File: config.mk
export PLATFORM = ihp-sg13g2
export DESIGN_NAME = inst_fetcher_flat
export DESIGN_NICKNAME = d
export VERILOG_FILES = /design/src/rtl/inst_fetcher_if.sv /design/src/rtl/inst_fetcher.sv /design/src/flat_wrapper.sv
export SDC_FILE = /design/constraint.sdc
export NUM_CORES = 1
export LEC_CHECK = 0
export BUFFER_PORTS_ARGS = -buffer_cell sg13g2_buf_2
export CORE_MARGIN = 24
export CORE_UTILIZATION = 60
export DETAILED_ROUTE_END_ITERATION = 10
export HOLD_SLACK_MARGIN = 0.06
export PLACE_DENSITY = 0.87
export SLEW_MARGIN = 20
export SYNTH_ARGS = -nofsm -noshare
export SYNTH_HDL_FRONTEND = slang
export SYNTH_SLANG_ARGS = --single-unit
File: constraint.sdc
create_clock -name clk -period 2.3 [get_ports clk]
set_clock_uncertainty 0.2 [all_clocks]
set_input_delay 0.46 -clock clk [delete_from_list [all_inputs] [get_ports clk]]
set_output_delay 0.46 -clock clk [all_outputs]
set_load 0.1 [all_outputs]
File: src/rtl/inst_fetcher_if.sv
// rtl/inst_fetcher_if.sv - instruction memory read bus between fetcher and memory
//
// Signals:
//   mem_req    fetcher -> memory  read request
//   mem_addr   fetcher -> memory  30-bit word address
//   mem_ack    memory -> fetcher  read data valid (meaningful only while mem_req is high)
//   mem_rdata  memory -> fetcher  32-bit read data
//
// Modports: master = fetcher side, slave = memory side.

interface inst_fetcher_if;
    logic        mem_req;
    logic [29:0] mem_addr;
    logic        mem_ack;
    logic [31:0] mem_rdata;

    modport master (
        output mem_req,
        output mem_addr,
        input  mem_ack,
        input  mem_rdata
    );

    modport slave (
        input  mem_req,
        input  mem_addr,
        output mem_ack,
        output mem_rdata
    );
endinterface

File: src/rtl/inst_fetcher.sv
// rtl/inst_fetcher.sv - single-instruction fetcher with one-entry last-fetch buffer and request timeout/retry
//
// Parameters:
//   TIMEOUT_CYCLES     REQ cycles without ack before the request is dropped and reissued (2..255)
// Ports:
//   clk                clock, rising edge
//   reset              synchronous active-high reset
//   fetcher_reset      high = hold idle / abort; low = fetch the instruction at pc
//   pc                 byte address of the instruction, bits [1:0] ignored
//   fetcher_completed  instruction is valid for the current fetch
//   instruction        fetched instruction word, held while fetcher_reset is high
//   cache_inv          one-cycle pulse, invalidates the last-fetch buffer
//   mem                instruction memory read bus (master side)
//   timeout_count      saturating count of timed-out requests since reset

module inst_fetcher #(
    parameter int TIMEOUT_CYCLES = 64
) (
    input  logic                  clk,
    input  logic                  reset,
    input  logic                  fetcher_reset,
    input  logic [31:0]           pc,
    output logic                  fetcher_completed,
    output logic [31:0]           instruction,
    input  logic                  cache_inv,
    inst_fetcher_if.master        mem,
    output logic [7:0]            timeout_count
);

    localparam logic [1:0] IDLE  = 2'd0;
    localparam logic [1:0] REQ   = 2'd1;
    localparam logic [1:0] RETRY = 2'd2;
    localparam logic [1:0] DONE  = 2'd3;

    localparam logic [7:0] WAIT_LAST = 8'(TIMEOUT_CYCLES - 1);

    logic [1:0]  state;
    logic [29:0] addr_q;
    logic [7:0]  wait_cnt;
    logic        buf_valid;
    logic [29:0] buf_tag;
    logic [31:0] buf_data;

    // Outputs decode straight from state, so reset and abort clear them at the same edge.
    assign fetcher_completed = (state == DONE);
    assign mem.mem_req       = (state == REQ);
    assign mem.mem_addr      = addr_q;

    always_ff @(posedge clk) begin
        if (reset) begin
            state         <= IDLE;
            addr_q        <= '0;
            wait_cnt      <= '0;
            instruction   <= '0;
            buf_valid     <= 1'b0;
            buf_tag       <= '0;
            buf_data      <= '0;
            timeout_count <= '0;
        end else begin
            if (fetcher_reset) begin
                // Abort: any data arriving now is dropped, only the state moves.
                state <= IDLE;
            end else begin
                case (state)
                    IDLE: begin
                        addr_q <= pc[31:2];
                        // A same-cycle invalidate forces the lookup to miss.
                        if (buf_valid && !cache_inv && (buf_tag == pc[31:2])) begin
                            instruction <= buf_data;
                            state       <= DONE;
                        end else begin
                            wait_cnt <= '0;
                            state    <= REQ;
                        end
                    end
                    REQ: begin
                        if (mem.mem_ack) begin
                            instruction <= mem.mem_rdata;
                            buf_data    <= mem.mem_rdata;
                            buf_tag     <= addr_q;
                            buf_valid   <= 1'b1;
                            state       <= DONE;
                        end else if (wait_cnt == WAIT_LAST) begin
                            if (timeout_count != 8'hFF)
                                timeout_count <= timeout_count + 8'd1;
                            state <= RETRY;
                        end else begin
                            wait_cnt <= wait_cnt + 8'd1;
                        end
                    end
                    RETRY: begin
                        wait_cnt <= '0;
                        state    <= REQ;
                    end
                    default: begin
                        // DONE: hold until fetcher_reset; pc is not looked at here.
                        state <= DONE;
                    end
                endcase
            end

            // Placed last so an invalidate coinciding with a fill wins over buf_valid <= 1.
            if (cache_inv)
                buf_valid <= 1'b0;
        end
    end

endmodule

File: src/flat_wrapper.sv
// flat-port wrapper written by rule: the top's interface ports become plain ports
module inst_fetcher_flat 
#(
    parameter int TIMEOUT_CYCLES = 64
)
  (clk, reset, fetcher_reset, pc, fetcher_completed, instruction, cache_inv, timeout_count, mem_mem_req, mem_mem_addr, mem_mem_ack, mem_mem_rdata);
  inst_fetcher_if mem_i ();
  input  logic clk;
  input  logic reset;
  input  logic fetcher_reset;
  input  logic [31:0] pc;
  output logic fetcher_completed;
  output logic [31:0] instruction;
  input  logic cache_inv;
  output logic [7:0] timeout_count;
  output wire logic [$bits(mem_i.mem_req)-1:0] mem_mem_req;
  output wire logic [$bits(mem_i.mem_addr)-1:0] mem_mem_addr;
  input wire logic [$bits(mem_i.mem_ack)-1:0] mem_mem_ack;
  input wire logic [$bits(mem_i.mem_rdata)-1:0] mem_mem_rdata;
  assign mem_mem_req = mem_i.mem_req;
  assign mem_mem_addr = mem_i.mem_addr;
  assign mem_i.mem_ack = mem_mem_ack;
  assign mem_i.mem_rdata = mem_mem_rdata;
  inst_fetcher #(.TIMEOUT_CYCLES(TIMEOUT_CYCLES)) u_core (.clk(clk), .reset(reset), .fetcher_reset(fetcher_reset), .pc(pc), .fetcher_completed(fetcher_completed), .instruction(instruction), .cache_inv(cache_inv), .mem(mem_i), .timeout_count(timeout_count));
endmodule
### Yosys cells after proc, flatten, opt, wreduce, memory -nomap -nowiden

Cells that the tools add are included.

* output and inout port bits: 72
* bits of input ports: 69
* register bits: 143

* reduce and logical (&&, ||, !) cells: 13
* bitwise gates (word level): 2
* $add $sub $neg: 2
* equal/unequal tests: 12
* multiplexer cells: 11

Operators with widths (count)
* 32-bit two-way mux: 2
* 32-bit one-hot mux with 2 select lines: 1
* 30-bit equality test: 1
* 8-bit two-way mux: 3
* 8-bit one-hot mux with 3 select lines: 1
* 8-bit by 1-bit adder with 8-bit output, second input constant: 2
* 5-bit AND reduction: 2
* 8-bit by 6-bit equality test with 1-bit output, second input constant: 1
* 8-bit inequality test, second input constant: 1
* 2-bit two-way mux: 3
* 2-bit inequality test, second input constant: 3
* 2-bit one-hot mux with 3 select lines: 1
* 2-bit equality test, second input constant: 2
* 2-bit by 1-bit inequality test with 1-bit output, second input constant: 2
* 4-bit AND reduction: 1
* 2-bit OR reduction: 2
* 3-bit by 1-bit inequality test with 1-bit output, second input constant: 1
* 3-bit AND reduction: 1
* 3-bit nonzero test: 1
* 2-bit by 1-bit equality test with 1-bit output, second input constant: 1
* 1-bit logical AND: 2
* 2-bit logical NOT: 1
* 1-bit inverter: 2
* 2-bit AND reduction: 1
* 2 further kinds: 2

### Depth between registers and ports, before layout

Gate-level depths: netlist (run 1).

* depth in word-level cells: 5
* gate-level depth with buffers: 10
* mapped depth without buffers: 6

### Worst setup path before layout (run 1)

No wires, ideal clock.

* kind: input-to-reg
* start: input pc[6]
* end: register u_core.instruction[0]
* stages: 8
* slack: 603 ps
* arrival time: 1359 ps
* buffers on the path: 2
* data required time: 1962 ps
* cells stage by stage: xor2_1 nor4_1 nand4_1 nor3_2 o21ai_1 buf_4 buf_8 a221oi_1

* longest elaborated chain between the ends: 4

RTL lines
* start, declared: line flat_wrapper.sv:11 `input logic [31:0] pc;`
* 30-bit equality test: line inst_fetcher.sv:68 `if (buf_valid && !cache_inv && (buf_tag == pc[31:2])) begin`
* 1-bit logical AND: line inst_fetcher.sv:68
* 2-bit by 1-bit inequality test with 1-bit output (no source line)
* 4-bit AND reduction (no source line)
* end signal, assigned: line inst_fetcher.sv:69 `instruction <= buf_data;`
* end signal, assigned: line inst_fetcher.sv:78 `instruction <= mem.mem_rdata;`
* end, declared: line inst_fetcher.sv:24 `output logic [31:0] instruction,`

Every way passes these cells.
A chain may end at the register's enable or synchronous reset.

### Worst setup path after layout (run 1)

* start: input cache_inv
* end: register u_core.instruction[12]

* longest elaborated chain between the ends: 5

RTL lines
* start, declared: line flat_wrapper.sv:14 `input logic cache_inv;`
* 1-bit logical NOT: line inst_fetcher.sv:68
* 1-bit logical AND (2 in series): line inst_fetcher.sv:68
* 2-bit by 1-bit inequality test with 1-bit output (no source line)
* 4-bit AND reduction (no source line)

Every way passes these cells.

==> results by group, run 1 <==
Global route
  – First-pass GRT wire length: 42.6 mm
  – Remaining global-route overflow: 0
  – Tot GR Track Use: 0.0951
  – Antenna violations before repair: 0
  – Largest net degree at the start of global routing: 17
  – Vias in the first global route: 6406

Place
  – IO Port Bufs: 138
  – Routability cong.: 0.537
  – HPWL Detailed: 20.7 mm

Floorplan
  – Rows: 38
  – Initial core utilization: 0.615
  – Die ar.: 0.0380 mm^2
  – Die Ht: 195 um
  – Area of the core: 0.0211 mm^2
  – # IOs: 141
  – Die X-Extent: 195 um
  – # Taps: 0

Drt
  – WL Metal4: 1.19 mm
  – Total number of vias: 6453
  – Metal2 WL: 15.7 mm
  – First DRT Iteration DRCs: 418
  – Avg WL per Cell: 24.8 um
  – First-pass iteration count of the detailed router: 4
  – Metal3 WL: 11.4 mm
  – DRT antenna net count: 0
  – Drc violations: 0
  – WL final: 28.3 mm
  – Vias per cell: 5.65

Synthesis
  – Synth warn: 1
  – Main synth FF type: dfrbpq_1
  – Sequential area share after synthesis: 0.540
  – Post-Syn Area per Cell: 16.8 um^2
  – Distinct cells, synth: 28
  – Synth Instances: 771
  – Synth area leader: dfrbpq_1
  – Yosys top cell area share: 0.540
  – Post-Syn Area: 0.0130 mm^2
  – Synth area leaders: dfrbpq_1, nand2_1, a21oi_1, mux2_1, a221oi_1
  – Number of synthesized register bits: 143

Cells and area
  – Most common cell after layout, fill and taps aside: nand2_1
  – Antenna Cells: 0
  – # nets final: 1199
  – Commonest cells after routing, fill and taps aside: nand2_1, buf_2, dfrbpq_1, tiehi, a21oi_1
  – Area Growth Syn to Fin: 31.2%
  – Utilization after layout: 0.807
  – Layout cell share with drive strength beyond 1: 0.180

Min path
  – Worst hold path class: input port to flip-flop
  – Hold Path Depth: 3

Setup path
  – Worst reg2reg path startpoint: u_core.buf_tag[6]$_SDFFE_PP0P_
  – Worst Path Max Fanout: 8
  – Worst Path Arrival: 1.91 ns
  – Worst flop-to-flop path endpoint: u_core.instruction[12]$_SDFFE_PP0P_
  – Worst Setup EP: u_core.instruction[12]$_SDFFE_PP0P_
  – Crit end category: flip-flop
  – CP Class: input port to flip-flop
  – CP max stage cell: dlygate4sd3_1
  – Worst Path Required: 2.31 ns
  – Crit-path cells: dlygate4sd3_1 -> buf_2 -> nor4_1 -> nand3_1 -> nor3_2 -> o21ai_1 -> buf_2 -> buf_1 -> a221oi_1
  – R2R setup slack: 0.48 ns
  – WP depth: 9
  – Buf/Inv on CP: 4
  – Most frequent CP cell: buf_2
  – Worst Reg-to-Reg Cells: 8
  – CP max stage delay: 0.38 ns
  – Critical Path Start: cache_inv
  – CP top delay family: buffers and inverters
  – CP startpoint kind: input port

Clocking
  – Clk root buf: buf_8
  – Clk sinks: 143
  – CTS tree: built
  – Post-CTS Setup Inserts: 0
  – Clk pin slew, worst setup/hold paths: 0.03 ns
  – Clock Path Buffers: 3
  – CTS Buf Count: 49
  – Worst-Skew Late Latency: 0.36 ns
  – H-tree Lvls: 5

Power
  – Power, Total: 6.94 mW
  – Cell Pwr Density: 407 mW/mm^2
  – Peak supply drop: 10100 uV
  – Static Leak: 378 nW

STA
  – Max-slew headroom: 0.845
  – Period minus WS final: 1.90 ns
  – Setup violators final: 0
  – Slew @ Worst Pin: 0.388 ns
  – Final Hold Viols: 0
  – Max-fanout violation count: 1
  – Setup TNS: 0 ns
  – RSZ-0062 raised after global routing: false
  – WHS: 0.0765 ns
  – F_max: 527 MHz
  – Slew Limit Fails: 0
  – Period utilization: 0.825

Run status
  – Failing checks: fanout limit
  – Status: finished with violations

Run
  – MaxCap Viol Count: 0
-- kinds of logic after synthesis --
kind of cell / count (synthesis) / share of synthesized area
simple gates: 301 / 0.190
mux: 32 / 0.0447
flops: 143 / 0.540
xor+xnor: 39 / 0.0436
other cells: 1 / 0.000559
compound gates: 144 / 0.117
buf+inv: 111 / 0.0643
-- cell type report --
type	count	area (um^2)
clock inverter	15	81.6
multi-input combinational	516	5130
fill	813	4070
timing repair buffer	229	2010
tie	143	1040
inverter	48	261
clock buffer	49	1500
sequential	143	7010
-- flip-flops by register name, indices dropped and copies added, names as in the netlist --
signal                count
u_core.buf_tag           30
u_core.buf_data          32
u_core.buf_valid          1
u_core.mem.mem_addr      30
u_core.timeout_count      8
u_core.instruction       32
u_core.state              2
u_core.wait_cnt           8
-- per-layer routing --
layer / share of wire / global-route usage
Metal5: 0 / 0
Metal4: 0.042 / 0.00333
Metal3: 0.40 / 0.138
Metal2: 0.55 / 0.252
-- repair_timing --
| item | 4_1_cts | 5_1_grt |
|---|---|---|
| hold buffers | 1 | 7 |
| hold endpoints to repair | 1 | 7 |
| resized for setup | 0 | 0 |
-- through the flow --
step | setup WS, ns | area, um^2 | cells
2_1_floorplan | 0.603 | 14000 | 913
3_3_place_gp | 0.220 | 15300 | 1071
3_5_place_dp | 0.191 | 15300 | 1071
4_1_cts | 0.436 | 16900 | 1136
5_1_grt | 0.290 | 17000 | 1143
6_report | 0.403 | 17000 | 1143
-- synth_stat cells (4+ instances only) --
master      n
buf_1      45
a221oi_1   38
nand2_1   159
nor3_1      8
xor2_1     30
a21oi_1    99
inv_1      48
nand4_1     9
nor4_1     14
dfrbpq_1  143
buf_8       5
and2_1      5
or2_1       4
o21ai_1     6
mux2_1     32
nor2_1     53
nor3_2      4
nand3_1    36
buf_2      11
xnor2_1     9
-- where the power goes --
| part | switching (mW) | internal, mW |
|---|---|---|
| logic | 0.364 | 0.141 |
| registers | 0.0243 | 3.44 |
| clock network | 0.887 | 2.08 |
-- worst min path at each step --
| stage | start | to | slack [ns] |
|---|---|---|---|
| after floorplan | u_core.buf_data[31]$_SDFFE_PP0P_ | u_core.buf_data[31]$_SDFFE_PP0P_ | 0.08 |
| after global placement | u_core.buf_data[20]$_SDFFE_PP0P_ | u_core.buf_data[20]$_SDFFE_PP0P_ | 0.08 |
| after detailed placement | u_core.buf_data[19]$_SDFFE_PP0P_ | u_core.buf_data[19]$_SDFFE_PP0P_ | 0.09 |
| after CTS | mem_mem_rdata[3] | u_core.buf_data[3]$_SDFFE_PP0P_ | 0.06 |
| after global routing | mem_mem_rdata[21] | u_core.buf_data[21]$_SDFFE_PP0P_ | 0.06 |
| final | mem_mem_rdata[29] | u_core.buf_data[29]$_SDFFE_PP0P_ | 0.08 |
-- worst reg2reg max path: stages, from the launching register on --
cell	delay (ns)
dfrbpq_1	0.18
xor2_1	0.14
nor4_1	0.24
nand4_1	0.18
nor3_2	0.14
o21ai_1	0.10
buf_2	0.13
buf_1	0.16
a221oi_1	0.21
Note: power is estimated with default switching activity, not from simulation.
==> run 2, diff against run 1 <==
--- a/config.mk
+++ b/config.mk
@@ -7,10 +7,10 @@
 export LEC_CHECK = 0
 export BUFFER_PORTS_ARGS = -buffer_cell sg13g2_buf_2
 export CORE_MARGIN = 24
-export CORE_UTILIZATION = 60
+export CORE_UTILIZATION = 51
 export DETAILED_ROUTE_END_ITERATION = 10
 export HOLD_SLACK_MARGIN = 0.06
-export PLACE_DENSITY = 0.87
+export PLACE_DENSITY = 0.79
 export SLEW_MARGIN = 20
 export SYNTH_ARGS = -nofsm -noshare
 export SYNTH_HDL_FRONTEND = slang
==> constraint.sdc (replaced) <==
create_clock -name clk -period 1.7 [get_ports clk]
set_clock_uncertainty 0.2 [all_clocks]
set_input_delay 0.34 -clock clk [delete_from_list [all_inputs] [get_ports clk]]
set_output_delay 0.34 -clock clk [all_outputs]
set_load 0.1 [all_outputs]
==> run 2 against run 1 <==
Against the previous run: largest cell class unchanged; highest routed layer unchanged; flip-flop and latch count unchanged; global-route usage decreased by 0.15 points; combinational power increased by 62%; critical path depth unchanged; via count increased by 3.9%; the run still ends with fanout limit unresolved; hold slack improved by 0.019 ns; non-clock buffer count increased by 115.
==> results by group, run 2 (same netlist as run 1, synthesis figures left out) <==
Run status
  – Status: finished with violations
  – Failing checks: fanout limit

Floorplan
  – Die X-Extent: 208 um
  – Initial core utilization: 0.525
  – Die Ht: 208 um
  – Rows: 41
  – # Taps: 0
  – Die ar.: 0.0431 mm^2
  – # IOs: 141
  – Area of the core: 0.0247 mm^2

STA
  – Period utilization: 0.986
  – F_max: 596 MHz
  – Slew Limit Fails: 0
  – Max-slew headroom: 0.845
  – Slew @ Worst Pin: 0.388 ns
  – Setup TNS: 0 ns
  – WHS: 0.0956 ns
  – Period minus WS final: 1.68 ns
  – Max-fanout violation count: 1
  – Setup violators final: 0
  – RSZ-0062 raised after global routing: true
  – Final Hold Viols: 0

Drt
  – Drc violations: 0
  – First-pass iteration count of the detailed router: 5
  – DRT antenna net count: 0
  – Vias per cell: 5.33
  – Metal2 WL: 16.4 mm
  – WL final: 30.1 mm
  – Avg WL per Cell: 23.9 um
  – Metal3 WL: 12.6 mm
  – First DRT Iteration DRCs: 287
  – WL Metal4: 1.15 mm
  – Total number of vias: 6707

Clocking
  – Clock Path Buffers: 3
  – Clk sinks: 143
  – Clk root buf: buf_8
  – Clk pin slew, worst setup/hold paths: 0.03 ns
  – Worst-Skew Late Latency: 0.36 ns
  – CTS Buf Count: 49
  – H-tree Lvls: 5
  – CTS tree: built

Cells and area
  – # nets final: 1314
  – Utilization after layout: 0.758
  – Layout cell share with drive strength beyond 1: 0.184
  – Biggest regs: u_core.buf_data x32, u_core.instruction x32
  – Filler cell count: 1021
  – Antenna Cells: 0
  – Most common cell after layout, fill and taps aside: nand2_1
  – Layout Cells excl Fill: 1258
  – Area Growth Syn to Fin: 44.2%
  – Commonest cells after routing, fill and taps aside: nand2_1, buf_2, tiehi

Global route
  – First-pass GRT wire length: 46.5 mm
  – Remaining global-route overflow: 0
  – Vias in the first global route: 6878
  – Largest net degree at the start of global routing: 17
  – Antenna violations before repair: 0
  – Tot GR Track Use: 0.0936

Setup path
  – Worst Reg-to-Reg Cells: 8
  – Worst Setup EP: u_core.instruction[9]$_SDFFE_PP0P_
  – CP max stage cell: dlygate4sd3_1
  – CP top delay family: buffers and inverters
  – Buf/Inv on CP: 4
  – CP max stage delay: 0.38 ns
  – Worst Path Required: 1.71 ns
  – WP depth: 9
  – Worst reg2reg path startpoint: u_core.buf_tag[3]$_SDFFE_PP0P_
  – R2R setup slack: 0.09 ns
  – Worst Path Arrival: 1.69 ns
  – CP startpoint kind: input port
  – Worst Path Max Fanout: 8
  – Worst flop-to-flop path endpoint: u_core.instruction[9]$_SDFFE_PP0P_
  – Critical Path Start: cache_inv
  – Crit end category: flip-flop
  – CP Class: input port to flip-flop
  – Crit-path cells: dlygate4sd3_1 -> buf_2 -> nor4_2 -> nand3_1 -> nor3_2 -> o21ai_1 -> buf_4 -> buf_8 -> a221oi_1

Place
  – HPWL Detailed: 22.1 mm
  – Inst Count DP: 1123
  – IO Port Bufs: 138
  – Routability cong.: 0.508

Min path
  – Worst hold path class: flip-flop to flip-flop

Power
  – Peak supply drop: 15600 uV
  – Static Leak: 521 nW
  – Cell Pwr Density: 511 mW/mm^2

Run
  – MaxCap Viol Count: 0
-- run 2: cell count changes in the layout (fill, tap and decap cells not counted), moves of 4 or more --
cell / previous run / this run
nor4_2: 1 / 5
buf_4: 0 / 7
nor4_1: 14 / 10
buf_8: 33 / 43
dlygate4sd3_1: 8 / 68
buf_1: 70 / 108
-- run 2: power by group --
part	internal (mW)	switching, mW
registers	4.65	0.0336
clock network	2.81	1.23
logic	0.302	0.518
-- run 2: area by class of cell --
type	count	area, um^2	share of cell area
Clock buffer	49	1500	0.0804
Sequential cell	143	7010	0.374
Inverter	48	263	0.0141
Timing Repair Buffer	344	3640	0.194
Tie cell	143	1040	0.0555
Clock inverter	15	81.6	0.00436
Multi-Input combinational cell	516	5180	0.277
-- run 2: worst min path at each step --
stage | start | to | depth (start not counted) | slack (ns)
finish | u_core.buf_data[23]$_SDFFE_PP0P_ | u_core.buf_data[23]$_SDFFE_PP0P_ | 2 | 0.1
global placement | u_core.buf_data[25]$_SDFFE_PP0P_ | u_core.buf_data[25]$_SDFFE_PP0P_ | 2 | 0.08
floorplan | u_core.buf_data[31]$_SDFFE_PP0P_ | u_core.buf_data[31]$_SDFFE_PP0P_ | 2 | 0.08
global route | u_core.buf_data[18]$_SDFFE_PP0P_ | u_core.buf_data[18]$_SDFFE_PP0P_ | 2 | 0.11
CTS | u_core.buf_data[23]$_SDFFE_PP0P_ | u_core.buf_data[23]$_SDFFE_PP0P_ | 2 | 0.1
detailed placement | u_core.buf_data[25]$_SDFFE_PP0P_ | u_core.buf_data[25]$_SDFFE_PP0P_ | 2 | 0.09
-- run 2: worst min-delay path, delay by kind of cell (launching register included) --
family / cells / cell delay, ns
flip-flops: 1 / 0.18
AND/OR/NAND/NOR: 1 / 0.03
AO/OA/AOI/OAI: 1 / 0.05
-- run 2: what timing repair did --
action                     CTS  global route
hold endpoints to repair    66             0
gates resized for setup      1            14
pin swaps                    0            24
hold buffers                68             0
setup endpoints to repair    1            32
setup buffers                2             3
-- run 2: layer usage --
metal,global-route usage,vias to the layer above,share of wire
Metal5,0,-,0
Metal4,0.00113,0,0.038
Metal3,0.140,183,0.42
Metal2,0.245,2974,0.54
Metal1,-,3550,-
-- run 2: through the flow --
step / area [um^2] / worst slack, ns / power [mW]
after floorplan: 14000 / 0.123 / 5.18
after global placement: 15900 / -0.132 / 5.41
after detailed placement: 15900 / -0.186 / 5.42
after CTS: 18600 / 0.0134 / 9.55
after global routing: 18700 / -0.0265 / 9.81
final: 18700 / 0.0235 / 9.56
==> run 3, diff against run 2 <==
--- a/config.mk
+++ b/config.mk
@@ -11,6 +11,7 @@
 export DETAILED_ROUTE_END_ITERATION = 10
 export HOLD_SLACK_MARGIN = 0.06
 export PLACE_DENSITY = 0.79
+export RECOVER_POWER = 100
 export SLEW_MARGIN = 20
 export SYNTH_ARGS = -nofsm -noshare
 export SYNTH_HDL_FRONTEND = slang
==> run 3 against run 2 <==
Against the previous run: the flow still finishes with violations (fanout limit); first-iteration DRC count increased by 23%; setup slack got worse by 0.0085 ns; combinational power decreased by 2%; hold slack got worse by 0.00084 ns; global-route usage unchanged; register-to-register slack got worse by 0.02 ns; sequential power about the same; flip-flop and latch count unchanged; maximum frequency decreased by 0.51%; final cell count unchanged; power decreased by 0.20%.
==> results by group, run 3 (same netlist as run 1, synthesis figures left out) <==
Floorplan
  – # Taps: 0
  – Rows: 41
  – Die ar.: 0.0431 mm^2
  – Die Ht: 208 um
  – Die X-Extent: 208 um
  – Area of the core: 0.0247 mm^2
  – Initial core utilization: 0.525
  – # IOs: 141

Setup path
  – Worst Path Arrival: 1.70 ns
  – Crit-path cells: dlygate4sd3_1 -> buf_2 -> nor4_2 -> nand3_1 -> nor3_2 -> o21ai_1 -> buf_4 -> buf_8 -> a221oi_1
  – Worst Reg-to-Reg Cells: 7
  – WP depth: 9
  – Crit end category: flip-flop
  – CP max stage cell: dlygate4sd3_1
  – CP Class: input port to flip-flop
  – CP max stage delay: 0.39 ns
  – Worst Path Max Fanout: 8
  – Worst Path Required: 1.71 ns
  – CP top delay family: buffers and inverters
  – CP startpoint kind: input port
  – Buf/Inv on CP: 4

Global route
  – Metal2 Usage GRT: 0.245
  – Largest net degree at the start of global routing: 17
  – GRT busiest layer: Metal2
  – Grt Metal3 use: 0.140
  – Vias in the first global route: 6878
  – GR Layer Usage Metal4: 0.00113
  – First-pass GRT wire length: 46.5 mm
  – Remaining global-route overflow: 0
  – Tot GR Track Use: 0.0936
  – Antenna violations before repair: 0

Cells and area
  – Layout cell share with drive strength beyond 1: 0.120
  – Commonest cells after routing, fill and taps aside: buf_1, nand2_1, tiehi
  – # nets final: 1314
  – Utilization after layout: 0.750
  – Filler cell count: 1073
  – Antenna Cells: 0
  – Biggest regs: u_core.buf_data x32, u_core.instruction x32
  – Most common cell after layout, fill and taps aside: buf_1
  – Area Growth Syn to Fin: 42.7%

STA
  – WHS: 0.0947 ns
  – Max-slew headroom: 0.819
  – Final Hold Viols: 0
  – Period minus WS final: 1.69 ns
  – F_max: 593 MHz
  – Slew @ Worst Pin: 0.455 ns
  – RSZ-0062 raised after global routing: true
  – Slew Limit Fails: 0
  – Setup violators final: 0
  – Period utilization: 0.991
  – Max-fanout violation count: 1

Power
  – Switching Power: 1.79 mW
  – Logic pwr share: 0.084
  – Peak supply drop: 15600 uV
  – Part of the power in registers: 0.492
  – Switching share of total power: 0.187
  – Part of the power in the clock network: 0.425
  – Static Leak: 520 nW
  – Int Power: 7.75 mW
  – Power, Total: 9.54 mW
  – Cell Pwr Density: 515 mW/mm^2

Clocking
  – Clk root buf: buf_8
  – Clk pin slew, worst setup/hold paths: 0.03 ns
  – Clock Path Buffers: 3
  – CTS tree: built
  – Clk sinks: 143
  – CTS Buf Count: 49
  – Worst-Skew Late Latency: 0.37 ns
  – H-tree Lvls: 5

Drt
  – First DRT Iteration DRCs: 353
  – Vias per cell: 5.35
  – WL final: 30.1 mm
  – Total number of vias: 6726
  – First-pass iteration count of the detailed router: 5
  – Avg WL per Cell: 23.9 um
  – DRT antenna net count: 0
  – Drc violations: 0

Place
  – IO Port Bufs: 138
  – Routability cong.: 0.508
  – HPWL Detailed: 22.1 mm

Run status
  – Failing checks: fanout limit
  – Status: finished with violations

Run
  – MaxCap Viol Count: 0

Min path
  – Worst hold path class: flip-flop to flip-flop
  – Hold Path Depth: 2
## run 3: cell types whose count changed in the layout (fill, tap and decap cells not counted)
cell | before | now
nor3_1 | 8 | 11
nor3_2 | 4 | 1
buf_4 | 7 | 8
buf_16 | 17 | 16
buf_2 | 150 | 73
buf_1 | 108 | 185
## run 3: path summary, 6_finish.rpt
path | slack (ns) | from | end
max | 0.01 | cache_inv | u_core.instruction[9]$_SDFFE_PP0P_
min | 0.09 | u_core.buf_data[23]$_SDFFE_PP0P_ | u_core.buf_data[23]$_SDFFE_PP0P_
max reg2reg | 0.07 | u_core.buf_tag[3]$_SDFFE_PP0P_ | u_core.wait_cnt[6]$_SDFFE_PP0P_
min reg2reg | 0.09 | u_core.buf_data[23]$_SDFFE_PP0P_ | u_core.buf_data[23]$_SDFFE_PP0P_
## run 3: final cells by class
type	count	area (um^2)	share of cell area
flip-flops and latches	143	7010	0.378
multi-input cells	516	5160	0.279
repair buffers	344	3470	0.187
clock buffers	49	1500	0.0812
tie cells	143	1040	0.0560
inverters	48	263	0.0142
clock inverters	15	81.6	0.00441
## run 3: timing repair
action,4_1_cts,5_1_grt
hold endpoints to repair,66,0
resized for setup,1,14
hold buffers,68,0
pin swaps,0,24
endpoints found under the setup margin,1,32
setup buffers,2,3
## run 3: power by group through the flow
stage          Sequential [mW]  Clock (mW)  Combinational (mW)
5_1_grt                   4.69        4.24               0.861
6_report                  4.69        4.05               0.800
3_5_place_dp              4.72           0               0.699
4_1_cts                   4.69        4.06               0.802
3_3_place_gp              4.72           0               0.691
2_1_floorplan             4.93           0               0.252
## run 3: through the flow
stage | area (um^2) | worst slack (ns) | cells | TNS (ns)
floorplan | 14000 | 0.123 | 913 | 0
global placement | 15900 | -0.132 | 1123 | -3.72
detailed placement | 15900 | -0.186 | 1123 | -5.23
CTS | 18600 | 0.0134 | 1257 | 0
global route | 18500 | -0.0265 | 1258 | -0.306
finish | 18500 | 0.0150 | 1258 | 0
## run 3: worst register-to-register path: stages, from the launching register on
cell      delay, ns
dfrbpq_1       0.20
xor2_1         0.17
buf_1          0.12
nor4_1         0.14
nand4_1        0.16
or4_1          0.24
buf_4          0.11
a221oi_1       0.16
## run 3: metal layers
metal | wire length (um) | vias to the layer above
Metal5 | 14 | -
Metal4 | 1020 | 2
Metal3 | 12600 | 159
Metal2 | 16400 | 3008
Metal1 | - | 3557
